==> config.mk <==
export PLATFORM = asap7
export DESIGN_NAME = i2c_sensor_poller_flat
export DESIGN_NICKNAME = d
export VERILOG_FILES = /design/src/rtl/i2c_sensor_poller_if.sv /design/src/rtl/i2c_sensor_poller.sv /design/src/flat_wrapper.sv
export SDC_FILE = /design/constraint.sdc
export NUM_CORES = 1
export LEC_CHECK = 0
export BUFFER_PORTS_ARGS = -buffer_cell BUFx2_ASAP7_75t_R
export CORE_MARGIN = 0.5
export CORE_UTILIZATION = 45
export CORNER = BC
export CTS_BUF_LIST = BUFx2_ASAP7_75t_R BUFx4_ASAP7_75t_R BUFx8_ASAP7_75t_R
export DETAILED_ROUTE_END_ITERATION = 12
export MAX_ROUTING_LAYER = M5
export PLACE_DENSITY = 0.69
export SYNTH_ARGS = -nofsm -noshare
export SYNTH_HDL_FRONTEND = slang
export SYNTH_SLANG_ARGS = --single-unit
==> constraint.sdc <==
# times in ps, capacitances in fF
create_clock -name CLK -period 180 [get_ports CLK]
set_input_delay 54 -clock CLK [delete_from_list [all_inputs] [get_ports CLK]]
set_output_delay 54 -clock CLK [all_outputs]
set_load 2 [all_outputs]
==> src/rtl/i2c_sensor_poller_if.sv <==
// Byte-level I2C master handshake between the sensor poller (master side)
// and the I2C byte engine (slave side).
interface i2c_sensor_poller_if;
  logic       i2c_ena;
  logic [6:0] i2c_addr;
  logic       i2c_rw;
  logic [7:0] i2c_data_wr;
  logic       i2c_busy;
  logic [7:0] i2c_data_rd;
  logic       i2c_ack_err;

  modport master (
    output i2c_ena, i2c_addr, i2c_rw, i2c_data_wr,
    input  i2c_busy, i2c_data_rd, i2c_ack_err
  );

  modport slave (
    input  i2c_ena, i2c_addr, i2c_rw, i2c_data_wr,
    output i2c_busy, i2c_data_rd, i2c_ack_err
  );
endinterface

==> src/rtl/i2c_sensor_poller.sv <==
// Periodic poller for NUM_SENSORS I2C temperature sensors: pointer write,
// repeated start, multi-byte read; emits a channel-tagged result stream.
module i2c_sensor_poller #(
  parameter int          NUM_SENSORS    = 2,
  parameter int          BYTES_PER_READ = 2,
  parameter int          POLL_CYCLES    = 50000,
  parameter logic [6:0]  ADDR_BASE      = 7'h48,
  parameter logic [7:0]  REG_PTR        = 8'h00,
  localparam int         CW             = (NUM_SENSORS > 1) ? $clog2(NUM_SENSORS) : 1
) (
  input  logic                        CLK,
  input  logic                        RST,
  input  logic                        en,
  i2c_sensor_poller_if.master         i2c,
  output logic [8*BYTES_PER_READ-1:0] rd_data,
  output logic [CW-1:0]               rd_chan,
  output logic                        rd_valid,
  output logic                        err,
  output logic                        overrun
);
  localparam int              TW         = $clog2(POLL_CYCLES);
  localparam int              DW         = 8 * BYTES_PER_READ;
  localparam logic [TW-1:0]   TIMER_LOAD = TW'(POLL_CYCLES - 1);
  localparam logic [2:0]      RCNT_LAST  = 3'(BYTES_PER_READ + 1);
  localparam logic [CW-1:0]   CHAN_LAST  = CW'(NUM_SENSORS - 1);

  typedef enum logic [2:0] {
    WAIT_IDLE = 3'd0, IDLE = 3'd1, START = 3'd2, XFER = 3'd3,
    STORE = 3'd4, ABORT = 3'd5, NEXT = 3'd6
  } state_t;

  state_t          state_r, state_next;
  logic [TW-1:0]   count_r;
  logic            busy_q_r;
  logic            tick_s, rise_s, fall_s;
  logic [CW-1:0]   chan_r, chan_next;
  logic [2:0]      rcnt_r, rcnt_next;
  logic [DW-1:0]   cap_r, cap_next;
  logic            ena_r, ena_next, rw_r, rw_next;
  logic [6:0]      addr_r, addr_next;
  logic [7:0]      data_wr_r, data_wr_next;
  logic [DW-1:0]   rd_data_r, rd_data_next;
  logic [CW-1:0]   rd_chan_r, rd_chan_next;
  logic            rd_valid_r, rd_valid_next, err_r, err_next;
  logic            overrun_r, overrun_next;

  assign tick_s = (count_r == '0);
  assign rise_s = i2c.i2c_busy & ~busy_q_r;
  assign fall_s = ~i2c.i2c_busy & busy_q_r;

  // Poll period timer, free-running independent of en
  always_ff @(posedge CLK) begin
    if (!RST) begin
      count_r <= TIMER_LOAD;
    end else if (tick_s) begin
      count_r <= TIMER_LOAD;
    end else begin
      count_r <= count_r - TW'(1);
    end
  end

  // Busy edge-detect register
  always_ff @(posedge CLK) begin
    if (!RST) begin
      busy_q_r <= 1'b0;
    end else begin
      busy_q_r <= i2c.i2c_busy;
    end
  end

  // Next-state and next-output logic
  always_comb begin
    state_next    = state_r;
    chan_next     = chan_r;
    rcnt_next     = rcnt_r;
    cap_next      = cap_r;
    ena_next      = ena_r;
    addr_next     = addr_r;
    rw_next       = rw_r;
    data_wr_next  = data_wr_r;
    rd_data_next  = rd_data_r;
    rd_chan_next  = rd_chan_r;
    rd_valid_next = 1'b0;
    err_next      = 1'b0;
    if (tick_s && (state_r != IDLE)) begin
      overrun_next = 1'b1;
    end else begin
      overrun_next = overrun_r;
    end

    case (state_r)
      WAIT_IDLE: begin
        if (!i2c.i2c_busy) state_next = IDLE;
        else               state_next = WAIT_IDLE;
      end
      IDLE: begin
        if (tick_s && en) begin
          chan_next  = '0;
          state_next = START;
        end else begin
          state_next = IDLE;
        end
      end
      START: begin
        addr_next    = ADDR_BASE + 7'(chan_r);
        rw_next      = 1'b0;
        data_wr_next = REG_PTR;
        ena_next     = 1'b1;
        rcnt_next    = 3'd0;
        state_next   = XFER;
      end
      XFER: begin
        if (rise_s) begin
          // ena stays high through the repeated start until the last read byte begins
          rcnt_next = rcnt_r + 3'd1;
          if (rcnt_next == 3'd1) rw_next = 1'b1;
          else                   rw_next = rw_r;
          if (rcnt_next == RCNT_LAST) ena_next = 1'b0;
          else                        ena_next = ena_r;
        end else if (fall_s) begin
          for (int k = 0; k < BYTES_PER_READ; k++) begin
            if (rcnt_r == 3'(k + 2)) cap_next[8*(BYTES_PER_READ-1-k) +: 8] = i2c.i2c_data_rd;
            else                     cap_next[8*(BYTES_PER_READ-1-k) +: 8] = cap_r[8*(BYTES_PER_READ-1-k) +: 8];
          end
          if (i2c.i2c_ack_err) begin
            ena_next   = 1'b0;
            state_next = ABORT;
          end else if (rcnt_r == RCNT_LAST) begin
            state_next = STORE;
          end else begin
            state_next = XFER;
          end
        end else begin
          state_next = XFER;
        end
      end
      STORE: begin
        rd_data_next  = cap_r;
        rd_chan_next  = chan_r;
        rd_valid_next = 1'b1;
        state_next    = NEXT;
      end
      ABORT: begin
        if (!i2c.i2c_busy) begin
          err_next     = 1'b1;
          rd_chan_next = chan_r;
          state_next   = NEXT;
        end else begin
          state_next = ABORT;
        end
      end
      NEXT: begin
        if ((chan_r == CHAN_LAST) || !en) begin
          chan_next  = '0;
          state_next = IDLE;
        end else begin
          chan_next  = chan_r + CW'(1);
          state_next = START;
        end
      end
      default: state_next = WAIT_IDLE;
    endcase
  end

  // State and registered outputs
  always_ff @(posedge CLK) begin
    if (!RST) begin
      state_r    <= WAIT_IDLE;
      chan_r     <= '0;
      rcnt_r     <= 3'd0;
      cap_r      <= '0;
      ena_r      <= 1'b0;
      addr_r     <= 7'h00;
      rw_r       <= 1'b0;
      data_wr_r  <= 8'h00;
      rd_data_r  <= '0;
      rd_chan_r  <= '0;
      rd_valid_r <= 1'b0;
      err_r      <= 1'b0;
      overrun_r  <= 1'b0;
    end else begin
      state_r    <= state_next;
      chan_r     <= chan_next;
      rcnt_r     <= rcnt_next;
      cap_r      <= cap_next;
      ena_r      <= ena_next;
      addr_r     <= addr_next;
      rw_r       <= rw_next;
      data_wr_r  <= data_wr_next;
      rd_data_r  <= rd_data_next;
      rd_chan_r  <= rd_chan_next;
      rd_valid_r <= rd_valid_next;
      err_r      <= err_next;
      overrun_r  <= overrun_next;
    end
  end

  assign i2c.i2c_ena     = ena_r;
  assign i2c.i2c_addr    = addr_r;
  assign i2c.i2c_rw      = rw_r;
  assign i2c.i2c_data_wr = data_wr_r;
  assign rd_data         = rd_data_r;
  assign rd_chan         = rd_chan_r;
  assign rd_valid        = rd_valid_r;
  assign err             = err_r;
  assign overrun         = overrun_r;
endmodule

==> src/flat_wrapper.sv <==
// flat-port wrapper written by rule: the top's interface ports become plain ports
module i2c_sensor_poller_flat 
#(
  parameter int          NUM_SENSORS    = 2,
  parameter int          BYTES_PER_READ = 2,
  parameter int          POLL_CYCLES    = 50000,
  parameter logic [6:0]  ADDR_BASE      = 7'h48,
  parameter logic [7:0]  REG_PTR        = 8'h00,
  localparam int         CW             = (NUM_SENSORS > 1) ? $clog2(NUM_SENSORS) : 1
)
  (CLK, RST, en, rd_data, rd_chan, rd_valid, err, overrun, i2c_i2c_ena, i2c_i2c_addr, i2c_i2c_rw, i2c_i2c_data_wr, i2c_i2c_busy, i2c_i2c_data_rd, i2c_i2c_ack_err);
  i2c_sensor_poller_if i2c_i ();
  input  logic CLK;
  input  logic RST;
  input  logic en;
  output logic [8*BYTES_PER_READ-1:0] rd_data;
  output logic [CW-1:0] rd_chan;
  output logic rd_valid;
  output logic err;
  output logic overrun;
  output wire logic [$bits(i2c_i.i2c_ena)-1:0] i2c_i2c_ena;
  output wire logic [$bits(i2c_i.i2c_addr)-1:0] i2c_i2c_addr;
  output wire logic [$bits(i2c_i.i2c_rw)-1:0] i2c_i2c_rw;
  output wire logic [$bits(i2c_i.i2c_data_wr)-1:0] i2c_i2c_data_wr;
  input wire logic [$bits(i2c_i.i2c_busy)-1:0] i2c_i2c_busy;
  input wire logic [$bits(i2c_i.i2c_data_rd)-1:0] i2c_i2c_data_rd;
  input wire logic [$bits(i2c_i.i2c_ack_err)-1:0] i2c_i2c_ack_err;
  assign i2c_i2c_ena = i2c_i.i2c_ena;
  assign i2c_i2c_addr = i2c_i.i2c_addr;
  assign i2c_i2c_rw = i2c_i.i2c_rw;
  assign i2c_i2c_data_wr = i2c_i.i2c_data_wr;
  assign i2c_i.i2c_busy = i2c_i2c_busy;
  assign i2c_i.i2c_data_rd = i2c_i2c_data_rd;
  assign i2c_i.i2c_ack_err = i2c_i2c_ack_err;
  i2c_sensor_poller #(.NUM_SENSORS(NUM_SENSORS), .BYTES_PER_READ(BYTES_PER_READ), .POLL_CYCLES(POLL_CYCLES), .ADDR_BASE(ADDR_BASE), .REG_PTR(REG_PTR)) u_core (.CLK(CLK), .RST(RST), .en(en), .i2c(i2c_i), .rd_data(rd_data), .rd_chan(rd_chan), .rd_valid(rd_valid), .err(err), .overrun(overrun));
endmodule
==> impl_metrics.toml, run 1 <==
[run_status]
status = "completed"

[drt]
dr.pass1.iters = 3
detail_route.wirelength_um = 680
final_routed_wire_length_divided_by_cell_count_um = 1.50
route.vias.total = 2758
routed_antenna_nets = 0
post-route-drc-count = 0
drt_first_iter_violations = 58
vias_per_cell = 6.07

[cts]
ctsResizeCount = 0
cts_hold_repair.buffers = 0
cts_buffer_depth = 2
worstSkewPairLatency_ps = 47
cts-buffers-inserted = 9
clock-root-buffer = "BUFx2_ASAP7_75t_R"
clkSinkCount = 64
clk_pin_slew_worst_paths_ps = 29
cts_tree = "done"
cts_htree_levels = 3
postCtsSetupRepairBufs = 0

[worst_setup_path]
critical-path-max-stage-delay_ps = 50
critPathLaunchType = "flip-flop"
critical_path.max_fanout = 16
ff2ff_setup_slack_ps = 5
critPathRequiredTime_ps = 219
crit_arrival_ps = 213
critical_path_depth = 5
worst-r2r-cell-count = 5
cp-end-kind = "flip-flop"
standard_cell_with_the_maximum_stage_delay_on_the_critical_path = "DFFHQNx1_ASAP7_75t_R"
path_buf_inv = 1
critical_path_cell_by_cell = "OR4x1 > OR5x1 > BUFx6f > NAND2x1 > OA211x2"
critical_path.top_delay_family = "simple AND/OR/NAND/NOR gates"
critical_setup_path_kind = "reg -> reg"

[floorplanning]
top_level_ports = 50
starting_utilization_of_the_core_area_pct = 45.7
fp.dieH_um = 10.8
die_w_um = 10.8
floorplan.rows = 36
die_area_um2 = 116
design.core.area_um2 = 94.5

[global_routing]
grt_overflow = 0
globalRouteTotalUtil_pct = 10.2
grt_first_pass_wirelength_mm = 1.15
grt_max_degree = 34
grt_pass1_vias = 2633

[power]
power.static_leakage_nw = 34.5
power_frac_seq_pct = 58.3
vdd.ir_drop.worst_mv = 5.36
switching_share_pct = 28.9
power_frac_comb_pct = 5.8
intPower_mw = 0.659
clkPwrFrac_pct = 35.9
powerDensity_nw_per_um2 = 18400
totalPowerFinal_mw = 0.926
switching_power_of_the_nets_mw = 0.267

[placed_design]
post_dp_cell_area_um2 = 48.8
port_buffers = 37
place_inst = 437
place_hpwl_um = 493
routabilityCongestion = 0.530

[timing]
fin_crit_ps = 175
setup_viol = 0
worst_slack_on_hold_paths_ps = 23.8
maxSlewViolCount = 0
rsz_0062_raised_after_global_routing = "no"
period_utilization_post_route_pct = 97.0
tns_ps = 0
maxSlewHeadroom_pct = 82.9
report.final.hold_viol_count = 0
clock.fmax_mhz = 5730
worst_pin_slew_ps = 54.8
worst_clock_skew_ps = 3.85

[logic_synthesis]
yosys.area_share.xor_xnor_pct = 5.20
synth_area_um2 = 43.2
synth_adder_area_share_pct = 0
yosysTopAreaCell = "DFFHQNx1_ASAP7_75t_R"
postSynth.asyncResetShare_pct = 0
yosysWarningCount = 1
synth_comb_area_leader = "simple AND/OR/NAND/NOR gates"
yosys.cell_types.count = 36
synth_top_area_share_pct = 43.2
synth_top_cells_by_area = "DFFHQNx1_ASAP7_75t_R 43%, OA211x2_ASAP7_75t_R 10%, NAND2x1_ASAP7_75t_R 6.9%, BUFx2_ASAP7_75t_R 4.6%, INVx1_ASAP7_75t_R 4.1%"
seq_area_frac_synth_pct = 43.2
synthesis.area_per_instance_um2 = 0.135
synth-simple-area-share_pct = 24.7
synth_compound_gate_area_share_pct = 16.0
post-synth-top-count-cell = "DFFHQNx1_ASAP7_75t_R"
netlist_top_cells_count = "64 x DFFHQNx1_ASAP7_75t_R, 40 x INVx1_ASAP7_75t_R, 37 x OA211x2_ASAP7_75t_R"
syn-instance-count = 320
synth.ff_latch_count = 64
dominantRegCellSynth = "DFFHQNx1_ASAP7_75t_R"

[run]
maxCapViolCount = 0

[finish]
n_antenna_cell = 0
num-nets-final = 390
fraction_of_layout_cells_with_a_size_suffix_above_1_pct = 43.5
final_standard_cell_count_with_taps_included_and_fillers_excluded = 454
final_area_um2 = 50.4
syn2layout_area_growth_pct = 16.9

[hold_path]
worst_min_delay_path_category = "in -> reg"
hold-path-cell-count = 3
==> area by class of cell <==
class | instances | area (um2)
Timing Repair Buffer | 67 | 5.73
Tap cell | 72 | 2.10
Tie cell | 12 | 0.525
Clock inverter | 7 | 0.889
Fill cell | 503 | 44.0
Multi-Input combinational cell | 182 | 20.0
Sequential cell | 64 | 18.7
Clock buffer | 9 | 0.656
Inverter | 41 | 1.87
==> through the flow <==
stage | setup WS (ps) | util, %
floorplan | -7.83 | -
global placement | -16.9 | 51.7
detailed placement | -17.9 | 51.7
CTS | 5.14 | 53.3
global route | 1.07 | 53.4
finish | 5.46 | 53.4
==> flip-flops by register name (all words and copies together) (netlist names) <==
register	cells
u_core.cap_r	16
u_core.count_r	16
u_core.rd_data	16
u_core.rcnt_r	3
u_core.state_r	3
u_core.i2c.i2c_addr	2
u_core.busy_q_r	1
u_core.chan_r	1
u_core.err	1
u_core.i2c.i2c_ena	1
u_core.i2c.i2c_rw	1
u_core.overrun	1
u_core.rd_chan	1
u_core.rd_valid	1
==> path summary, 6_finish.rpt <==
kind                                       start                                  end
max                   u_core.busy_q_r$_SDFF_PN0_         u_core.cap_r[4]$_SDFFE_PN0P_
min                                          RST       u_core.state_r[2]$_SDFFE_PN0P_
max reg2reg           u_core.busy_q_r$_SDFF_PN0_         u_core.cap_r[4]$_SDFFE_PN0P_
min reg2reg  u_core.i2c.i2c_addr[3]$_SDFFE_PN0P_  u_core.i2c.i2c_addr[3]$_SDFFE_PN0P_
==> placed cells by master (no fill, tap or decap), types with 8 or more instances in the layout <==
cell type,netlist,final
TIELOx1_ASAP7_75t_R,1,12
OR2x2_ASAP7_75t_R,8,8
NAND2x1_ASAP7_75t_R,34,34
AND3x1_ASAP7_75t_R,15,15
INVx1_ASAP7_75t_R,40,39
OR3x1_ASAP7_75t_R,13,13
AND4x1_ASAP7_75t_R,11,11
NOR2x1_ASAP7_75t_R,8,8
XOR2x2_ASAP7_75t_R,8,8
DFFHQNx1_ASAP7_75t_R,64,63
OA211x2_ASAP7_75t_R,37,37
BUFx3_ASAP7_75t_R,1,23
BUFx2_ASAP7_75t_R,27,46
==> routing by layer <==
metal	vias up	wire length (um)	part of all wire (%)	track usage, %
M7	-	0	0	-
M6	0	0	0	-
M5	0	19	2.8	2.14
M4	36	52	7.6	3.29
M3	119	324	48	14.9
M2	1425	284	42	18.0
M1	1178	-	-	-
==> power groups by stage <==
stage / Combinational, mW / Clock (mW) / Sequential [mW]
after floorplan: 0.0386 / 0 / 0.562
after global placement: 0.0532 / 0 / 0.561
after detailed placement: 0.0532 / 0 / 0.561
after CTS: 0.0533 / 0.339 / 0.540
after global routing: 0.0565 / 0.354 / 0.540
final: 0.0540 / 0.333 / 0.539
==> worst register-to-register path: cells and delay by family (launching register included) <==
kind | cells | stage delay [ps]
simple gates | 3 | 77
flops | 1 | 50
compound gates | 1 | 20
buf+inv | 1 | 20
==> kinds of logic after synthesis <==
| family | count (synthesis) |
|---|---|
| AOI/OAI and AO/OA | 58 |
| xor gates and xnor gates | 14 |
| buffers and inverters | 73 |
| DFF | 64 |
| other | 1 |
| and+or+nand+nor | 110 |
Note: power is estimated with default switching activity, not from simulation.
==> run 2: changes to the inputs <==
- ABC_AREA: unset -> 1
==> run 2 against run 1 <==
Compared with the run above: final cell count is 6.8% higher; worst setup slack worse by 0.10 ps; critical path depth is 3 higher; clock skew is 0.25 ps higher; critical path type unchanged; die area hardly changed; clock power hardly changed; worst hold slack better by 3.0 ps; global-route usage is 0.39 points lower; via count is 2.3% higher; critical endpoint is now u_core.count_r[15]$_SDFF_PP1_; routed wire length is 4.9% lower; highest routed layer unchanged; synthesized area hardly changed; flip-flop and latch count stayed put.
==> impl_metrics.toml, run 2 <==
[logic_synthesis]
netlist_top_cells_count = "68 x INVx1_ASAP7_75t_R, 64 x DFFHQNx1_ASAP7_75t_R, 43 x NAND2x1_ASAP7_75t_R"
dominantRegCellSynth = "DFFHQNx1_ASAP7_75t_R"
synth_top_cells_by_area = "DFFHQNx1_ASAP7_75t_R 43%, NAND2x1_ASAP7_75t_R 8.7%, OA211x2_ASAP7_75t_R 7.3%, INVx1_ASAP7_75t_R 6.9%, AOI21x1_ASAP7_75t_R 5.7%"
synth.ff_latch_count = 64
yosysWarningCount = 1
seq_area_frac_synth_pct = 43.3
post-synth-top-count-cell = "INVx1_ASAP7_75t_R"
synth_top_area_share_pct = 43.3
synth_area_um2 = 43.1
synthesis.area_per_instance_um2 = 0.124
yosys.cell_types.count = 32
yosysTopAreaCell = "DFFHQNx1_ASAP7_75t_R"
postSynth.asyncResetShare_pct = 0
syn-instance-count = 349

[cts]
cts_tree = "done"
worstSkewPairLatency_ps = 47
cts_buffer_depth = 2
cts-buffers-inserted = 9
clk_pin_slew_worst_paths_ps = 28
cts_hold_repair.buffers = 0
cts_htree_levels = 3
clkSinkCount = 64
clock-root-buffer = "BUFx2_ASAP7_75t_R"

[floorplanning]
fp.dieH_um = 10.8
top_level_ports = 50
design.core.area_um2 = 94.5
starting_utilization_of_the_core_area_pct = 45.6
die_area_um2 = 116
die_w_um = 10.8
floorplan.rows = 36

[timing]
report.final.hold_viol_count = 0
maxSlewHeadroom_pct = 83.0
worst_slack_on_hold_paths_ps = 26.8
period_utilization_post_route_pct = 97.0
setup_viol = 0
fin_crit_ps = 175
clock.fmax_mhz = 5730
tns_ps = 0
postLayoutSetupSlackWorst_ps = 5.36
maxSlewViolCount = 0
worst_pin_slew_ps = 54.3
worst_clock_skew_ps = 4.10

[worst_setup_path]
crit_path_start = "u_core.count_r[5]$_SDFF_PP0_"
critPathRequiredTime_ps = 221
critical_path.max_fanout = 9
critPathLaunchType = "flip-flop"
critical_setup_path_kind = "reg -> reg"
cpMostUsedCell = "NAND2x1_ASAP7_75t_R"
critical-path-max-stage-delay_ps = 45
standard_cell_with_the_maximum_stage_delay_on_the_critical_path = "DFFHQNx1_ASAP7_75t_R"
rr_startpoint = "u_core.count_r[5]$_SDFF_PP0_"
cp-end-kind = "flip-flop"
critical_path_cell_by_cell = "NAND2x1 > NOR2x1 > NAND2x2 > NOR2x2 > BUFx6f > NAND2x1 > OR2x2 > AO21x1"
crit_arrival_ps = 215

[drt]
post-route-drc-count = 0
wl_m3_um = 295
final_routed_wire_length_divided_by_cell_count_um = 1.33
detail_route.wirelength_um = 647
dr.pass1.iters = 2
wire_length_on_m4_um = 50
routed_antenna_nets = 0
vias_per_cell = 5.82
wl_m2_um = 275
route.vias.total = 2821
drt_first_iter_violations = 75

[hold_path]
min-delay-start = "i2c_i2c_data_rd[5]"
worst_min_delay_path_category = "in -> reg"

[finish]
final_area_um2 = 50.3
layout.filler_cells = 516
final_standard_cell_count_with_taps_included_and_fillers_excluded = 485
num-nets-final = 421
postLayoutCoreUtil_pct = 53.2
syn2layout_area_growth_pct = 16.6
final_common_cell = "INVx1_ASAP7_75t_R"
final_cell_mix = "67 x INVx1_ASAP7_75t_R, 62 x DFFHQNx1_ASAP7_75t_R, 46 x BUFx2_ASAP7_75t_R"
n_antenna_cell = 0
fraction_of_layout_cells_with_a_size_suffix_above_1_pct = 37.0

[global_routing]
grt_first_pass_wirelength_mm = 1.09
grt_overflow = 0
grt_pass1_vias = 2609
grt_max_degree = 32
globalRouteTotalUtil_pct = 9.76

[power]
totalPowerFinal_mw = 0.927
powerDensity_nw_per_um2 = 18400
vdd.ir_drop.worst_mv = 4.62
power.static_leakage_nw = 32.9

[placed_design]
place_inst = 467
post_dp_cell_area_um2 = 48.7
routabilityCongestion = 0.518
place_hpwl_um = 478
dp_worst_setup_slack_ps = -2.73
port_buffers = 37

[run]
maxCapViolCount = 0

[run_status]
status = "completed"
-- run 2: cell types whose count changed after synthesis, moves of 10 or more --
cell                 delta
INVx1_ASAP7_75t_R      +28
OA211x2_ASAP7_75t_R    -10
OR3x1_ASAP7_75t_R      -12
NOR2x1_ASAP7_75t_R     +14
OA21x2_ASAP7_75t_R     +10
AOI21x1_ASAP7_75t_R    +17
-- run 2: critical path, delay by kind of cell (launching register included) --
kind            cells  cell delay, ps
simple gates        6              93
flops               1              45
buf+inv             1              17
compound gates      1              13
-- run 2: routing by layer --
layer	global-route usage [%]	share of wire [%]	vias up
M1	-	-	1198
M2	17.7	43	1461
M3	13.9	46	119
M4	2.36	7.7	43
M5	3.10	3.9	0
M6	-	0	0
M7	-	0	-
-- run 2: where the power goes --
part           internal, mW  switching (mW)  leakage (nW)
Clock                 0.114           0.219         0.935
Combinational        0.0216          0.0341          21.7
Sequential            0.535         0.00300          10.3
-- run 2: kinds of logic (layout without fill, tap and decap cells) --
family | Yosys count | count (layout) | share of synthesized area (%)
AND/OR/NAND/NOR | 107 | 107 | 23.4
buffers and inverters | 97 | 150 | 12.3
AO/OA/AOI/OAI | 77 | 77 | 19.8
flip-flops | 64 | 64 | 43.3
XOR/XNOR | 3 | 3 | 1.12
other | 1 | 12 | 0.101
-- run 2: repair_timing --
action                     4_1_cts  5_1_grt
resized for setup                1        0
cloned                           0        0
setup endpoints to repair        2        2
setup buffers                    0        2
-- run 2: worst paths after layout --
check                                                 endpoint  slack (ps)  depth (start not counted)
worst max-delay path             u_core.count_r[15]$_SDFF_PP1_           5                          8
worst max register to register   u_core.count_r[15]$_SDFF_PP1_           5                          8
worst min-delay path              u_core.cap_r[5]$_SDFFE_PN0P_          27                          2
worst min register to register  u_core.i2c.i2c_rw$_SDFFE_PN0P_          38                          1
-- run 2: layout make-up --
class / count / area [um2] / area share [%]
timing repair buffer: 64 / 5.23 / 10.4
sequential: 64 / 18.7 / 37.2
multi-input combinational: 187 / 19.2 / 38.2
tie: 12 / 0.525 / 1.04
tap: 72 / 2.10 / 4.18
clock buffer: 10 / 0.831 / 1.65
inverter: 70 / 3.16 / 6.29
clock inverter: 6 / 0.525 / 1.04
==> run 3: changes to the inputs <==
- ABC_AREA: 1 -> 0
- MAX_ROUTING_LAYER: M5 -> unset
- PLACE_DENSITY: 0.69 -> 0.67
- clock period: 180 -> 170 ps (I/O delays scaled with it)
==> run 3 against run 2 <==
Compared with the run above: combinational power is 5.0% higher; final cell count shrank 5.6%; worst setup slack lost 0.53 ps; die area hardly changed; critical endpoint is now u_core.cap_r[7]$_SDFFE_PN0P_; flip-flop and latch count did not move; critical path depth down 3; clock skew is 0.79 ps lower; clock-buffer cell count increased by 1; register-to-register slack about the same.
==> impl_metrics.toml, run 3 (synthesis results as in run 1) <==
[worst_setup_path]
ff2ff_setup_slack_ps = 5
critical_setup_path_kind = "reg -> reg"
critPathLaunchType = "flip-flop"
critPathRequiredTime_ps = 208
cp-end-kind = "flip-flop"
critical_path.max_fanout = 8
crit_arrival_ps = 203

[run]
maxCapViolCount = 0

[power]
vdd.ir_drop.worst_mv = 5.45
switching_power_of_the_nets_mw = 0.250
powerDensity_nw_per_um2 = 19000
power_frac_comb_pct = 6.1
clkPwrFrac_pct = 34.7
switching_share_pct = 25.9
intPower_mw = 0.714
power.static_leakage_nw = 35.1
power_frac_seq_pct = 59.2

[drt]
route.vias.total = 2857
drt_first_iter_violations = 121
vias_per_cell = 6.24
final_routed_wire_length_divided_by_cell_count_um = 1.49
post-route-drc-count = 0
dr.pass1.iters = 3
detail_route.wirelength_um = 684
routed_antenna_nets = 0

[finish]
num-nets-final = 394
final_common_cell = "DFFHQNx1_ASAP7_75t_R"
layout.filler_cells = 513
final_cell_mix = "61 x DFFHQNx1_ASAP7_75t_R, 48 x BUFx2_ASAP7_75t_R, 39 x INVx1_ASAP7_75t_R"
fraction_of_layout_cells_with_a_size_suffix_above_1_pct = 45.1
syn2layout_area_growth_pct = 17.3
n_antenna_cell = 0

[floorplanning]
floorplan.rows = 36
design.core.area_um2 = 94.5
die_w_um = 10.8
die_area_um2 = 116
top_level_ports = 50
fp.dieH_um = 10.8
starting_utilization_of_the_core_area_pct = 45.7

[global_routing]
globalRouteTotalUtil_pct = 7.72
grt_max_degree = 52
grt_overflow = 0
grt_first_pass_wirelength_mm = 1.11
grt_pass1_vias = 2515

[timing]
clock.fmax_mhz = 6050
maxSlewViolCount = 0
rsz_0062_raised_after_global_routing = "yes"
worst_clock_skew_ps = 3.31
period_utilization_post_route_pct = 97.2
postLayoutSetupSlackWorst_ps = 4.83
setup_viol = 0
worst_pin_slew_ps = 67.4
worst_slack_on_hold_paths_ps = 23.2
report.final.hold_viol_count = 0
fin_crit_ps = 165
maxSlewHeadroom_pct = 78.9

[cts]
clk_pin_slew_worst_paths_ps = 24
cts_buffer_depth = 2
cts_htree_levels = 3
clock-root-buffer = "BUFx2_ASAP7_75t_R"
clkSinkCount = 64
worstSkewPairLatency_ps = 46
cts-buffers-inserted = 9
cts_tree = "done"

[placed_design]
dp_worst_setup_slack_ps = -23.8
port_buffers = 37
place_hpwl_um = 501
routabilityCongestion = 0.519

[run_status]
status = "completed"

[hold_path]
worst_min_delay_path_category = "in -> reg"
run 3: changes by cell type in the layout (fill, tap and decap cells not counted), sizes merged, moves of 6 or more:
cell	delta
AOI21	-17
NAND2	-13
BUF	+8
OA211	+10
OR3	+12
NOR2	-16
AND4	+11
XOR2	+6
OR2	+6
INV	-30
OA21	-10
run 3: cell type report:
cell class,count,area [um2],area share (%)
Clock inverter,5,0.379,0.749
Timing Repair Buffer,71,6.12,12.1
Sequential cell,64,18.7,36.9
Tap cell,72,2.10,4.15
Tie cell,12,0.525,1.04
Inverter,41,1.88,3.71
Multi-Input combinational cell,182,20.0,39.5
Clock buffer,11,0.904,1.79
run 3: power by group through the flow:
stage	clock network, mW	logic (mW)	registers [mW]
after floorplan	0	0.0411	0.595
after global placement	0	0.0585	0.594
after detailed placement	0	0.0586	0.594
after CTS	0.341	0.0588	0.571
after global routing	0.360	0.0612	0.572
final	0.334	0.0585	0.571
run 3: final timing paths:
check | cells after the start | to | startpoint
worst min-delay path | 3 | u_core.state_r[2]$_SDFFE_PN0P_ | RST
worst max register to register | 5 | u_core.cap_r[7]$_SDFFE_PN0P_ | u_core.rcnt_r[0]$_SDFFE_PN0P_
worst min register to register | 2 | u_core.count_r[15]$_SDFF_PP1_ | u_core.count_r[15]$_SDFF_PP1_
worst max-delay path | 5 | u_core.cap_r[7]$_SDFFE_PN0P_ | u_core.rcnt_r[0]$_SDFFE_PN0P_
run 3: timing repair:
item | 4_1_cts | 5_1_grt
setup buffers | 0 | 1
hold buffers | 0 | 0
setup endpoints to repair | 0 | 17
hold endpoints to repair | 0 | 0
resized for setup | 0 | 2
run 3: per-stage QoR:
stage | cell area, um2 | total power [mW] | TNS [ps] | cells | util, %
floorplan | 44.0 | 0.636 | -73.0 | 331 | -
global placement | 49.2 | 0.653 | -288 | 440 | 52.0
detailed placement | 49.2 | 0.653 | -306 | 440 | 52.0
CTS | 50.4 | 0.971 | 0 | 456 | 53.4
global route | 50.6 | 0.993 | -1.91 | 458 | 53.6
finish | 50.6 | 0.964 | 0 | 458 | 53.6
run 3: per-layer routing:
metal	up-vias	global-route usage [%]	wire, um
M7	-	0	0
M6	0	0	0
M5	0	3.07	18
M4	32	2.61	59
M3	135	14.0	317
M2	1504	18.4	290
M1	1186	-	-
run 3: critical path, stage by stage, from the launching register on:
cell and delay [ps]:
DFFHQNx2_ASAP7_75t_R 45, OR4x1_ASAP7_75t_R 30, OR5x1_ASAP7_75t_R 33, BUFx6f_ASAP7_75t_R 19, NAND2x1_ASAP7_75t_R 8, OA211x2_ASAP7_75t_R 20
